`src/rtl/spi_flash_pkg.sv`:
```
// ----------------------------------------------------------------------------
// spi_flash_pkg
// Shared types and constants for the SPI flash read responder.
//   flash_state_t : responder FSM states (IDLE, SHIFT, DONE)
//   CMD_READ      : serial flash READ opcode
//   TX_BITS       : opcode + 24-bit address bits driven on MOSI
//   TOTAL_BITS    : full transaction length in SCK periods (TX + 8 RX bits)
// ----------------------------------------------------------------------------
package spi_flash_pkg;

   typedef enum logic [1:0] {
      IDLE  = 2'd0,
      SHIFT = 2'd1,
      DONE  = 2'd2
   } flash_state_t;

   localparam logic [7:0] CMD_READ   = 8'h03;
   localparam int         TX_BITS    = 32;
   localparam int         TOTAL_BITS = 40;

endpackage

```
`src/rtl/spi_flash_shifter.sv`:
```
// ----------------------------------------------------------------------------
// spi_flash_shifter
// Serial engine for one SPI mode-0 READ transaction: SCK divider, bit counter,
// TX/RX shift registers and MOSI/MISO timing. All pin outputs are registered.
// Parameters:
//   CLK_DIV : SCK half-period in clk cycles (minimum 1, 0 is illegal)
// Ports:
//   clk       in   system clock
//   reset_n   in   synchronous reset, active-low (aborts any transfer)
//   start     in   load tx_word and begin a transfer (ignored while busy)
//   tx_word   in   32-bit {opcode, address}, sent MSB first
//   miso      in   flash serial data out
//   done      out  asserted in the cycle the last SCK high phase ends
//   rx_byte   out  byte assembled from the last 8 SCK periods
//   spi_cs_n  out  flash chip select, active-low
//   spi_sck   out  SPI clock, idles low
//   spi_mosi  out  SPI data to flash
// ----------------------------------------------------------------------------
module spi_flash_shifter
   import spi_flash_pkg::*;
#(
   parameter int CLK_DIV = 2
) (
   input  logic        clk,
   input  logic        reset_n,
   input  logic        start,
   input  logic [31:0] tx_word,
   input  logic        miso,
   output logic        done,
   output logic [7:0]  rx_byte,
   output logic        spi_cs_n,
   output logic        spi_sck,
   output logic        spi_mosi
);

   localparam int DIV_W = (CLK_DIV > 1) ? $clog2(CLK_DIV) : 1;

   logic             busy;
   logic [DIV_W-1:0] div_cnt;
   logic [5:0]       bit_cnt;
   logic [31:0]      tx_sr;
   logic [7:0]       rx_sr;
   logic             half_end;
   logic             last_fall;

   // A half period ends when the divider has spent CLK_DIV cycles in the
   // current SCK level. The final falling edge of period 40 is where the
   // transfer finishes, so done is flagged on that same clk edge.
   assign half_end  = busy && (div_cnt == DIV_W'(CLK_DIV - 1));
   assign last_fall = half_end && spi_sck && (bit_cnt == 6'(TOTAL_BITS - 1));
   assign done      = last_fall;
   assign rx_byte   = rx_sr;

   // bit_cnt counts completed SCK periods. MOSI only moves on the falling
   // transition (SCK low afterwards); MISO is captured on the transition to
   // high, and only once the 32 TX periods are over. tx_sr pre-shifts the
   // word so zeros naturally fill MOSI during the RX periods.
   always_ff @(posedge clk) begin
      if (!reset_n) begin
         busy     <= 1'b0;
         div_cnt  <= '0;
         bit_cnt  <= '0;
         tx_sr    <= '0;
         rx_sr    <= '0;
         spi_cs_n <= 1'b1;
         spi_sck  <= 1'b0;
         spi_mosi <= 1'b0;
      end else if (start && !busy) begin
         busy     <= 1'b1;
         div_cnt  <= '0;
         bit_cnt  <= '0;
         tx_sr    <= {tx_word[30:0], 1'b0};
         rx_sr    <= '0;
         spi_cs_n <= 1'b0;
         spi_sck  <= 1'b0;
         spi_mosi <= tx_word[31];
      end else if (busy) begin
         if (half_end) begin
            div_cnt <= '0;
            if (!spi_sck) begin
               spi_sck <= 1'b1;
               if (bit_cnt >= 6'(TX_BITS)) begin
                  rx_sr <= {rx_sr[6:0], miso};
               end
            end else begin
               spi_sck <= 1'b0;
               if (last_fall) begin
                  busy     <= 1'b0;
                  spi_cs_n <= 1'b1;
                  spi_mosi <= 1'b0;
               end else begin
                  bit_cnt  <= bit_cnt + 6'd1;
                  spi_mosi <= tx_sr[31];
                  tx_sr    <= {tx_sr[30:0], 1'b0};
               end
            end
         end else begin
            div_cnt <= div_cnt + DIV_W'(1);
         end
      end
   end

endmodule

```
`src/rtl/spi_flash_reader.sv`:
```
// ----------------------------------------------------------------------------
// spi_flash_reader
// Responder for 6809 read cycles in the SPI flash window. A rising edge of
// (i_spi_ce & i_rw) starts a serial READ (0x03) of FLASH_BASE + i_address;
// o_mrdy is held low until the byte arrives, then o_data/o_data_valid update
// and the CPU is released.
// Optional feature macro: SPI_FLASH_CACHE_EN -- single-entry read cache that
// answers a repeated address directly without any SPI activity.
// Parameters:
//   CLK_DIV    : SCK half-period in i_clk cycles (minimum 1)
//   FLASH_BASE : flash byte address mapped to CPU offset 0
// Ports:
//   i_clk         in   system clock
//   i_reset       in   synchronous reset, active-low
//   i_spi_ce      in   flash window select from the address decoder
//   i_rw          in   CPU R/W, 1 = read
//   i_address     in   CPU address offset within the window [11:0]
//   i_spi_miso    in   flash serial data out
//   o_data        out  last byte read
//   o_data_valid  out  one-cycle pulse when o_data updates
//   o_mrdy        out  CPU memory ready, 0 stretches the bus cycle
//   o_spi_cs_n    out  flash chip select, active-low
//   o_spi_sck     out  SPI clock, mode 0
//   o_spi_mosi    out  SPI data to flash
// ----------------------------------------------------------------------------
module spi_flash_reader
   import spi_flash_pkg::*;
#(
   parameter int          CLK_DIV    = 2,
   parameter logic [23:0] FLASH_BASE = 24'h000000
) (
   input  logic        i_clk,
   input  logic        i_reset,
   input  logic        i_spi_ce,
   input  logic        i_rw,
   input  logic [11:0] i_address,
   input  logic        i_spi_miso,
   output logic [7:0]  o_data,
   output logic        o_data_valid,
   output logic        o_mrdy,
   output logic        o_spi_cs_n,
   output logic        o_spi_sck,
   output logic        o_spi_mosi
);

   flash_state_t state;
   flash_state_t state_next;

   logic        trig_prev;
   logic        read_req;
   logic        trigger;
   logic [23:0] flash_addr;
   logic [31:0] tx_word;
   logic        start;
   logic        shift_done;
   logic [7:0]  rx_byte;
   logic        cache_hit;
   logic [7:0]  cache_byte;
   logic [7:0]  data_next;
   logic        valid_next;
   logic        mrdy_next;

   // Only a fresh read request counts; holding the select high after a
   // completed access must not launch another transfer.
   assign read_req   = i_spi_ce & i_rw;
   assign trigger    = read_req & ~trig_prev;
   assign flash_addr = FLASH_BASE + {12'h000, i_address};
   assign tx_word    = {CMD_READ, flash_addr};

   spi_flash_shifter #(
      .CLK_DIV (CLK_DIV)
   ) u_shifter (
      .clk      (i_clk),
      .reset_n  (i_reset),
      .start    (start),
      .tx_word  (tx_word),
      .miso     (i_spi_miso),
      .done     (shift_done),
      .rx_byte  (rx_byte),
      .spi_cs_n (o_spi_cs_n),
      .spi_sck  (o_spi_sck),
      .spi_mosi (o_spi_mosi)
   );

`ifdef SPI_FLASH_CACHE_EN
   logic        cache_valid;
   logic [23:0] cache_addr;
   logic [7:0]  cache_data;
   logic [23:0] pend_addr;

   assign cache_hit  = cache_valid && (cache_addr == flash_addr);
   assign cache_byte = cache_data;

   // The requested address is remembered at launch so the entry can be
   // filled when the byte returns. Reset is the only way a transfer can be
   // aborted, so clearing the entry on reset also covers aborts.
   always_ff @(posedge i_clk) begin
      if (!i_reset) begin
         cache_valid <= 1'b0;
         cache_addr  <= '0;
         cache_data  <= '0;
         pend_addr   <= '0;
      end else begin
         if (start) begin
            pend_addr <= flash_addr;
         end
         if (state == SHIFT && shift_done) begin
            cache_valid <= 1'b1;
            cache_addr  <= pend_addr;
            cache_data  <= rx_byte;
         end
      end
   end
`else
   assign cache_hit  = 1'b0;
   assign cache_byte = 8'h00;
`endif

   // State, trigger history and the CPU-facing outputs are all registered
   // so nothing reaches a pin combinationally from an input.
   always_ff @(posedge i_clk) begin
      if (!i_reset) begin
         state        <= IDLE;
         trig_prev    <= 1'b0;
         o_data       <= 8'h00;
         o_data_valid <= 1'b0;
         o_mrdy       <= 1'b1;
      end else begin
         state        <= state_next;
         trig_prev    <= read_req;
         o_data       <= data_next;
         o_data_valid <= valid_next;
         o_mrdy       <= mrdy_next;
      end
   end

   // DONE waits for the select to drop so one CPU access produces exactly
   // one transfer. A cache hit skips SHIFT and never lowers o_mrdy.
   always_comb begin
      state_next = state;
      data_next  = o_data;
      valid_next = 1'b0;
      mrdy_next  = o_mrdy;
      start      = 1'b0;
      case (state)
         IDLE: begin
            if (trigger) begin
               if (cache_hit) begin
                  state_next = DONE;
                  data_next  = cache_byte;
                  valid_next = 1'b1;
                  mrdy_next  = 1'b1;
               end else begin
                  state_next = SHIFT;
                  start      = 1'b1;
                  mrdy_next  = 1'b0;
               end
            end
         end
         SHIFT: begin
            if (shift_done) begin
               state_next = DONE;
               data_next  = rx_byte;
               valid_next = 1'b1;
               mrdy_next  = 1'b1;
            end
         end
         DONE: begin
            if (!i_spi_ce) begin
               state_next = IDLE;
            end
         end
         default: begin
            state_next = IDLE;
         end
      endcase
   end

endmodule

```
`config.mk`:
```
export PLATFORM = ihp-sg13g2
export DESIGN_NAME = spi_flash_reader
export DESIGN_NICKNAME = d
export VERILOG_FILES = /design/src/rtl/spi_flash_pkg.sv /design/src/rtl/spi_flash_shifter.sv /design/src/rtl/spi_flash_reader.sv
export SDC_FILE = /design/constraint.sdc
export NUM_CORES = 1
export LEC_CHECK = 0
export ABC_AREA = 1
export BUFFER_PORTS_ARGS = -buffer_cell sg13g2_buf_2
export CORE_ASPECT_RATIO = 1.25
export CORE_MARGIN = 35
export CORE_UTILIZATION = 40
export DETAILED_ROUTE_END_ITERATION = 8
export GPL_TIMING_DRIVEN = 0
export PLACE_DENSITY = 0.65
export SLEW_MARGIN = 20
export SYNTH_ARGS = -nofsm -noshare
export SYNTH_HDL_FRONTEND = slang
export SYNTH_SLANG_ARGS = --single-unit
```
`constraint.sdc`:
```
create_clock -name i_clk -period 1.8 [get_ports i_clk]
set_input_delay 0.18 -clock i_clk [delete_from_list [all_inputs] [get_ports i_clk]]
set_output_delay 0.18 -clock i_clk [all_outputs]
set_load 0.02 [all_outputs]
```
==> flow_metrics.tcl, run 1 <==
set metrics [dict create \
    grt_usage_pct 3.85 \
    finalInstanceArea_um2 6800 \
    final-hold-violation-count 0 \
    synthTopCellsByCount "65 x nand2_1, 63 x dfrbpq_1, 41 x a21oi_1" \
    die_area_um2 35200 \
    yosys_most_used_dff "dfrbpq_1" \
    setup_viol 0 \
    firstDrtPassIters 4 \
    clock-sinks 63 \
    yosysUniqueCellTypes 25 \
    skew_ns 0.00234 \
    n_antenna_cell 0 \
    synth_area_um2 5520 \
    grt_pass1_wl_um 15200 \
    report.final.slew_viol_count 0 \
    ff2ff_path_depth 10 \
    holdCritPathClass "in -> reg" \
    yosys.area.top_type "dfrbpq_1" \
    max_freq_ghz 0.678 \
    pre_cts_ws_ns 0.344 \
    n_fill_cell 802 \
    yosysMostFrequentCell "nand2_1" \
    gp_congestion 0.474 \
    post_drt_wl_per_cell_um 20.9 \
    status "finished, violations left" \
    io_pins 30 \
    drive_gt1_share_pct 17.7 \
    synth.avg_cell_area_um2 16.6 \
    wirelength_um 9650 \
    placed_cell_area_um2 6370 \
    cts_buffer_depth 2 \
    drc 0 \
    vias 2395 \
    yosysSeqAreaShare_pct 55.9 \
    cp-end-kind "flop" \
    die_width_um 175 \
    cellLeakagePower_nw 444 \
    timing.final.ws_setup_ns 0.326 \
    post_cts_resized 0 \
    relSlewSlack_pct 88.6 \
    ys_ff_latch 63 \
    grt_max_degree 17 \
    drv_cap 0 \
    synth.top_cell.area_share_pct 55.9 \
    min_period_over_period_pct 81.9 \
    antenna_found_initial 0 \
    area_delta_synth_final_pct 23.2 \
    path_max_fanout 8 \
    numCtsBuffers 17 \
    grt_pass1_vias 2445 \
    via_per_inst 5.18 \
    worst_pin_slew_ns 0.286 \
    worstPathArrival_ns 1.67 \
    fin_crit_ns 1.47 \
    dr.first_iter.drc_count 107 \
    port-buffer-count 29 \
    h-tree-depth 4 \
    cts_tree "built" \
    utilization_pct 50.6 \
    dieHeight_um 201 \
    drv_fanout 1 \
    vdd_drop_max_uv 5380 \
    ys_warn_count 1 \
    fin_nets 480 \
    overflow 0 \
    root_buffer "buf_4" \
    clk-insertion-delay-late_ns 0.33 \
    cp.required_ns 2.00 \
    power_density_nw_per_um2 456 \
    synthTopCellsByArea "dfrbpq_1 56%, nand2_1 8.5%, a21oi_1 6.7%" \
    nWellTaps 0 \
    row_count 34 \
    worst_setup_path_start_kind "input port" \
    p_total_mw 3.10 \
    drtAntennaViolNets 0 \
    core_um2 13400 \
    path_class "in -> reg" \
    violations "fanout limit" \
    initial_core_util_pct 41.0 \
    syn_inst 332 \
    holdPathStages 3 \
    rsz0062_at_grt "false" \
    dp_hpwl_um 7650 \
    clkSlewWorstSetupHoldPaths_ns 0.03 \
    fin_setup_tns_ns 0 \
]
[cells in the final DEF, fill, tap and decap left out]
cell | netlist | layout
a21oi_1 | 41 | 41
a21oi_2 | 1 | 1
a22oi_1 | 1 | 1
and2_1 | 1 | 1
buf_1 | 4 | 23
buf_2 | 2 | 31
buf_4 | 3 | 4
buf_8 | 10 | 26
dfrbpq_1 | 63 | 63
dlygate4sd3_1 | 0 | 2
inv_1 | 20 | 21
inv_4 | 3 | 3
nand2_1 | 65 | 65
nand2_2 | 5 | 5
nand2b_1 | 8 | 8
nand2b_2 | 1 | 1
nand3_1 | 34 | 34
nand3b_1 | 1 | 1
nor2_1 | 27 | 27
nor2_2 | 5 | 5
nor2b_1 | 13 | 13
nor2b_2 | 1 | 1
nor3_1 | 16 | 16
nor3_2 | 5 | 5
o21ai_1 | 1 | 1
tiehi | 1 | 63
[path summary, 6_finish.rpt]
check | slack (ns) | endpoint | start
min reg2reg | 0.29 | o_data[3]$_SDFFE_PN0P_ | o_data[3]$_SDFFE_PN0P_
min | 0.03 | o_data[7]$_SDFFE_PN0P_ | i_reset
max | 0.33 | u_shifter.bit_cnt[4]$_SDFFE_PP0P_ | i_rw
max reg2reg | 0.41 | u_shifter.bit_cnt[4]$_SDFFE_PP0P_ | state[1]$_SDFFE_PN0P_
[worst max-delay path: stages]
cell and delay, ns:
dlygate4sd3_1 0.37, buf_2 0.08, nand2_2 0.03, nor2_1 0.04
nand3_1 0.06, buf_8 0.08, buf_1 0.21, inv_4 0.07
nor2_2 0.12, inv_4 0.07, buf_8 0.09, buf_1 0.16
nor3_1 0.11
[cells by family after synthesis]
group | synth area share (%)
AOI/OAI and AO/OA | 7.36
buffers and inverters | 8.48
DFF | 55.9
other | 0.131
and+or+nand+nor | 28.1
[registers in the layout, indices dropped and copies added (netlist names)]
| name | count |
|---|---|
| u_shifter.busy | 1 |
| u_shifter.spi_sck | 1 |
| state | 2 |
| u_shifter.bit_cnt | 6 |
| u_shifter.spi_mosi | 1 |
| o_data | 8 |
| u_shifter.rx_byte | 8 |
| o_data_valid | 1 |
| o_mrdy | 1 |
| trig_prev | 1 |
| u_shifter.tx_sr | 31 |
| u_shifter.spi_cs_n | 1 |
| u_shifter.div_cnt | 1 |
[power breakdown]
part / internal (mW) / switching (mW)
Clock: 0.669 / 0.379
Combinational: 0.0536 / 0.0719
Sequential: 1.92 / 0.00861
[layer usage]
| layer | wire length, um | GRT usage (%) | up-vias |
|---|---|---|---|
| Metal5 | 5 | 0 | - |
| Metal4 | 148 | 0 | 2 |
| Metal3 | 3860 | 5.78 | 21 |
| Metal2 | 5630 | 10.1 | 1040 |
| Metal1 | - | - | 1332 |
[metrics by stage]
step / hold WS, ns / instances
after global routing: 0.0225 / 462
after detailed placement: 0.283 / 442
final: 0.0320 / 462
after CTS: 0.0212 / 462
after floorplan: 0.262 / 394
after global placement: 0.278 / 423
[cell type report]
cell class,count,area (um^2),share of cell area (%)
plain buffers,19,327,4.80
multi-input cells,226,1960,28.8
flip-flops and latches,63,3090,45.4
repair buffers,50,434,6.38
inverters,23,142,2.08
clock buffers,17,392,5.76
clock inverters,1,5.44,0.0800
tie cells,63,457,6.72
[what timing repair did]
item | 4_1_cts | 5_1_grt
endpoints found under the hold margin | 1 | 0
setup buffers | 0 | 0
hold buffers | 2 | 0
Power figures use the tool's default switching activity.
==> run 2: changes to the inputs <==
- clock period: 1.8 -> 1.45 ns (I/O delays scaled with it)
==> run 2 against run 1 <==
  * The flow still finishes with violations (fanout limit)
  * Die area unchanged
  * Sequential cell count unchanged
  * Count of clock-buffer cells in the layout unchanged
  * Sequential power up 24%
  * Register-to-register slack worse by 0.26 ns
  * Clock power up 24%
  * Non-clock buffer count up 3
  * Final cell count up 0.65%
  * Clock skew about the same
  * Setup slack worse by 0.24 ns
  * Combinational power up 29%
  * Critical endpoint unchanged
  * Largest power group unchanged
  * Highest routed layer is now Metal4
==> flow_metrics.tcl, run 2 (synthesis gave the netlist of run 1 again) <==
set metrics [dict create \
    status "finished, violations left" \
    violations "fanout limit" \
    drc 0 \
    path_max_fanout 8 \
    power_density_nw_per_um2 563 \
    antenna_found_initial 0 \
    core_um2 13400 \
    fin_nets 483 \
    multi_input_area_um2 1960 \
    clk-insertion-delay-late_ns 0.33 \
    relSlewSlack_pct 88.5 \
    intPower_mw 3.29 \
    worstPathArrival_ns 1.57 \
    placed_cell_area_um2 6370 \
    dieHeight_um 201 \
    cts_tree "built" \
    holdCritPathClass "in -> reg" \
    wl_metal3_um 3880 \
    largest_reg_flops 31 \
    firstDrtPassIters 4 \
    gp_congestion 0.474 \
    top_register "u_shifter.tx_sr" \
    r2r_start "state[1]$_SDFFE_PN0P_" \
    p_total_mw 3.86 \
    cp.required_ns 1.66 \
    report.final.slew_viol_count 0 \
    die_width_um 175 \
    h-tree-depth 4 \
    final-hold-violation-count 0 \
    post_drt_wl_per_cell_um 20.8 \
    worstHoldStart "i_spi_ce" \
    setup_viol 0 \
    grt_pass1_vias 2458 \
    vias 2386 \
    worst_pin_slew_ns 0.289 \
    p_sw_share_pct 14.9 \
    grt_pass1_wl_um 15200 \
    combPwrFrac_pct 4.2 \
    fin_setup_tns_ns 0 \
    seq_power_share_pct 62.0 \
    min_period_over_period_pct 94.2 \
    skew_ns 0.00203 \
    utilization_pct 50.9 \
    drive_gt1_share_pct 17.8 \
    via_per_inst 5.13 \
    vdd_drop_max_uv 6680 \
    r2r_slack_ns 0.15 \
    cellLeakagePower_nw 442 \
    initial_core_util_pct 41.0 \
    ff2ff_path_depth 10 \
    path_class "in -> reg" \
    die_area_um2 35200 \
    wl_metal2_um 5580 \
    numCtsBuffers 17 \
    drv_fanout 1 \
    grt_usage_pct 3.87 \
    n_fill_cell 799 \
    clock-sinks 63 \
    io_pins 30 \
    nWellTaps 0 \
    final_cell_mix "65 x nand2_1, 63 x dfrbpq_1, 63 x tiehi" \
    finalInstanceArea_um2 6850 \
    worst_setup_path_start_kind "input port" \
    port-buffer-count 29 \
    p_clk_share_pct 33.8 \
    area_delta_synth_final_pct 24.1 \
    overflow 0 \
    dr.first_iter.drc_count 90 \
    final_common_cell "nand2_1" \
    drtAntennaViolNets 0 \
    holdPathEnd "state[1]$_SDFFE_PN0P_" \
    drv_cap 0 \
    regArea_um2 3090 \
    holdPathStages 3 \
    grt_max_degree 17 \
    n_antenna_cell 0 \
    wl_metal4_um 195 \
    row_count 34 \
    cts_buffer_depth 2 \
    root_buffer "buf_4" \
    reg2reg_to "u_shifter.bit_cnt[4]$_SDFFE_PP0P_" \
    rsz0062_at_grt "false" \
    fin_crit_ns 1.37 \
    clkSlewWorstSetupHoldPaths_ns 0.03 \
    dp_hpwl_um 7650 \
    critPathLaunch "i_rw" \
    cp-end-kind "flop" \
    max_freq_ghz 0.732 \
    wirelength_um 9650 \
    switchingPower_mw 0.574 \
]
[run 2: what timing repair did]
item,4_1_cts,5_1_grt
setup buffers,0,0
endpoints found under the hold margin,4,0
hold buffers,5,0
gates resized for setup,0,1
setup endpoints to repair,0,28
[run 2: routing by layer]
layer   GRT usage [%]  part of all wire (%)
Metal4              0                   2.0
Metal3           5.80                    40
Metal2           10.2                    58
Metal5              0                     0
[run 2: worst max-delay path, stage by stage]
cell	delay [ns]
dlygate4sd3_1	0.36
buf_2	0.08
nand2_2	0.05
nor2_1	0.08
nand3_1	0.12
buf_8	0.11
buf_2	0.13
inv_4	0.05
nor2_2	0.06
inv_4	0.05
buf_8	0.08
buf_1	0.18
nor3_1	0.08
[run 2: area by class of cell]
cell class / instances / share of cell area (%)
clock inverter: 1 / 0.0794
tie: 63 / 6.67
sequential: 63 / 45.0
multi-input combinational: 226 / 28.6
clock buffer: 17 / 5.72
timing repair buffer: 53 / 7.07
buffer: 19 / 4.77
inverter: 23 / 2.07
[run 2: through the flow]
step           setup slack (ns)  hold WS [ns]  instances
2_1_floorplan             0.505         0.227        394
3_3_place_gp              0.373         0.278        423
3_5_place_dp             0.0294         0.283        442
4_1_cts                  0.0117        0.0105        465
5_1_grt                  0.0109        0.0171        465
6_report                 0.0846        0.0229        465
[run 2: worst max-delay path by stage]
stage,slack [ns],cells after the start,endpoint
2_1_floorplan,0.51,7,u_shifter.bit_cnt[1]$_SDFFE_PP0P_
3_3_place_gp,0.37,6,o_data[3]$_SDFFE_PN0P_
3_5_place_dp,0.03,12,u_shifter.tx_sr[17]$_SDFFE_PP0P_
4_1_cts,0.01,13,u_shifter.bit_cnt[4]$_SDFFE_PP0P_
5_1_grt,0.01,13,u_shifter.bit_cnt[4]$_SDFFE_PP0P_
6_report,0.08,13,u_shifter.bit_cnt[4]$_SDFFE_PP0P_
[run 2: power by group through the flow]
stage / Clock, mW / Combinational, mW / Sequential (mW)
4_1_cts: 1.34 / 0.161 / 2.39
2_1_floorplan: 0 / 0.101 / 2.42
6_report: 1.30 / 0.161 / 2.39
3_3_place_gp: 0 / 0.141 / 2.42
5_1_grt: 1.40 / 0.180 / 2.39
3_5_place_dp: 0 / 0.152 / 2.42
==> run 3: changes to the inputs <==
- PLACE_DENSITY: 0.65 -> 0.67
- clock period: 1.45 -> 1.15 ns (I/O delays scaled with it)
==> run 3 against run 2 <==
  * The run still ends with fanout limit unresolved
  * Hold slack better by 0.0064 ns
  * Non-clock buffer count grew 12
  * Combinational power up 34%
  * Routed wire length rose by 2.2%
  * Via count increased by 3.4%
  * Sequential power is 26% higher
  * Sequential share of layout area is 1.2 points lower
  * First-iteration DRC count fell by 10%
  * Final cell count grew 2.6%
  * Die area is the same
  * Critical path type is now reg -> reg
  * Critical endpoint is now u_shifter.tx_sr[26]$_SDFFE_PN0P_
  * Largest power group unchanged
==> flow_metrics.tcl, run 3 (synthesis gave the netlist of run 1 again) <==
set metrics [dict create \
    fin_nets 495 \
    top_register "u_shifter.tx_sr" \
    ff2ff_path_depth 7 \
    overflow 0 \
    via_per_inst 5.17 \
    drc 0 \
    status "finished, violations left" \
    drive_gt1_share_pct 22.6 \
    final-hold-violation-count 0 \
    root_buffer "buf_4" \
    fin_crit_ns 1.10 \
    clkSlewWorstSetupHoldPaths_ns 0.03 \
    critPathLaunch "u_shifter.spi_sck$_SDFFE_PP0P_" \
    min_period_over_period_pct 95.3 \
    port-buffer-count 29 \
    grt_pass1_vias 2545 \
    grt_max_degree 17 \
    critPathSlowestCell "dfrbpq_1" \
    grt_usage_pct 3.97 \
    r2r_start "u_shifter.spi_sck$_SDFFE_PP0P_" \
    wl_metal3_um 3850 \
    hold_ws_ns 0.0293 \
    worst_setup_path_start_kind "flop" \
    largest_reg_flops 31 \
    cp-end-kind "flop" \
    wl_metal2_um 5800 \
    area_delta_synth_final_pct 27.9 \
    cts_tree "built" \
    path_class "reg -> reg" \
    worstPathCellList "nor2b_2 > buf_1 > nand2_2 > buf_8 > buf_4 > nor3_2 > nor2_1" \
    io_pins 30 \
    placed_cell_area_um2 6370 \
    relSlewSlack_pct 88.9 \
    utilization_pct 52.5 \
    clock-sinks 63 \
    worstPathArrival_ns 1.31 \
    grt_pass1_wl_um 15800 \
    report.final.slew_viol_count 0 \
    h-tree-depth 4 \
    wl_metal4_um 207 \
    reg2reg_to "u_shifter.tx_sr[26]$_SDFFE_PN0P_" \
    cp.required_ns 1.37 \
    die_area_um2 35200 \
    nWellTaps 0 \
    core_um2 13400 \
    path_max_fanout 8 \
    dieHeight_um 201 \
    skew_ns 0.00420 \
    cellLeakagePower_nw 433 \
    timing.final.ws_setup_ns 0.0546 \
    vias 2466 \
    row_count 34 \
    pre_cts_ws_ns -0.226 \
    power_density_nw_per_um2 690 \
    setup_viol 0 \
    cts_buffer_depth 2 \
    final_common_cell "nand2_1" \
    drv_cap 0 \
    initial_core_util_pct 41.0 \
    numCtsBuffers 17 \
    holdPathEnd "u_shifter.spi_cs_n$_SDFFE_PN1P_" \
    dr.first_iter.drc_count 81 \
    final_cell_mix "64 x nand2_1, 63 x tiehi, 59 x dfrbpq_1" \
    die_width_um 175 \
    worstHoldStart "i_reset" \
    holdCritPathClass "in -> reg" \
    dp_hpwl_um 7630 \
    drtAntennaViolNets 0 \
    max_freq_ghz 0.913 \
    finalInstanceArea_um2 7060 \
    gp_congestion 0.472 \
    holdPathStages 3 \
    n_antenna_cell 0 \
    r2r_slack_ns 0.05 \
    vdd_drop_max_uv 6610 \
    drv_fanout 1 \
    violations "fanout limit" \
    clk-insertion-delay-late_ns 0.33 \
    post_drt_wl_per_cell_um 20.7 \
    antenna_found_initial 0 \
    firstDrtPassIters 4 \
    critPathMaxStageDelay_ns 0.21 \
    wirelength_um 9860 \
    worst_pin_slew_ns 0.279 \
]
## run 3: changes by cell type in the layout (fill, tap and decap cells not counted), moves of 2 or more
cell,before,now
buf_4,4,13
dfrbpq_2,0,4
nor2_2,5,7
buf_1,22,19
dfrbpq_1,63,59
nor2_1,27,25
buf_2,32,37
## run 3: worst max-delay path by stage
stage,depth (start not counted),slack [ns],endpoint
final,7,0.05,u_shifter.tx_sr[26]$_SDFFE_PN0P_
after global routing,8,-0.02,u_shifter.tx_sr[26]$_SDFFE_PN0P_
after CTS,8,0.01,u_shifter.tx_sr[4]$_SDFFE_PN0P_
after detailed placement,10,-0.23,u_shifter.bit_cnt[4]$_SDFFE_PP0P_
after global placement,6,0.10,o_data[3]$_SDFFE_PN0P_
after floorplan,7,0.21,u_shifter.bit_cnt[1]$_SDFFE_PP0P_
## run 3: layout make-up
type	instances	area, um^2
Sequential cell	63	3090
Inverter	23	143
Multi-Input combinational cell	226	1980
Clock buffer	17	392
Clock inverter	1	5.44
Fill cell	784	6390
Tie cell	63	457
Buffer	19	327
Timing Repair Buffer	65	662
## run 3: worst max-delay path: cells and delay by family, from the launching register on
| family | cells | cell delay, ns |
|---|---|---|
| buf+inv | 3 | 0.31 |
| flops | 1 | 0.21 |
| simple gates | 4 | 0.46 |
## run 3: report_power, final
part / internal (mW) / total (mW) / switching [mW]
Clock: 1.05 / 1.64 / 0.591
Combinational: 0.101 / 0.215 / 0.114
Sequential: 3.01 / 3.02 / 0.0142
Total: 4.16 / 4.88 / 0.720
## run 3: what timing repair did
item	in CTS	in global routing
pin swaps	4	9
gates resized for setup	19	18
hold endpoints to repair	5	0
hold buffers	5	0
setup buffers	5	7
setup endpoints to repair	55	53
## run 3: metrics by stage
step | instances | total power [mW] | TNS, ns
after floorplan | 394 | 3.17 | 0
after global placement | 423 | 3.22 | 0
after detailed placement | 442 | 3.24 | -7.57
after CTS | 470 | 4.91 | 0
after global routing | 477 | 5.04 | -0.0268
final | 477 | 4.88 | 0
## run 3: layer usage
metal / share of wire (%) / vias to the layer above / GRT usage [%]
Metal4: 2.1 / 0 / 0
Metal5: 0 / - / 0
Metal2: 59 / 1070 / 10.7
Metal3: 39 / 33 / 5.78
Metal1: - / 1363 / -
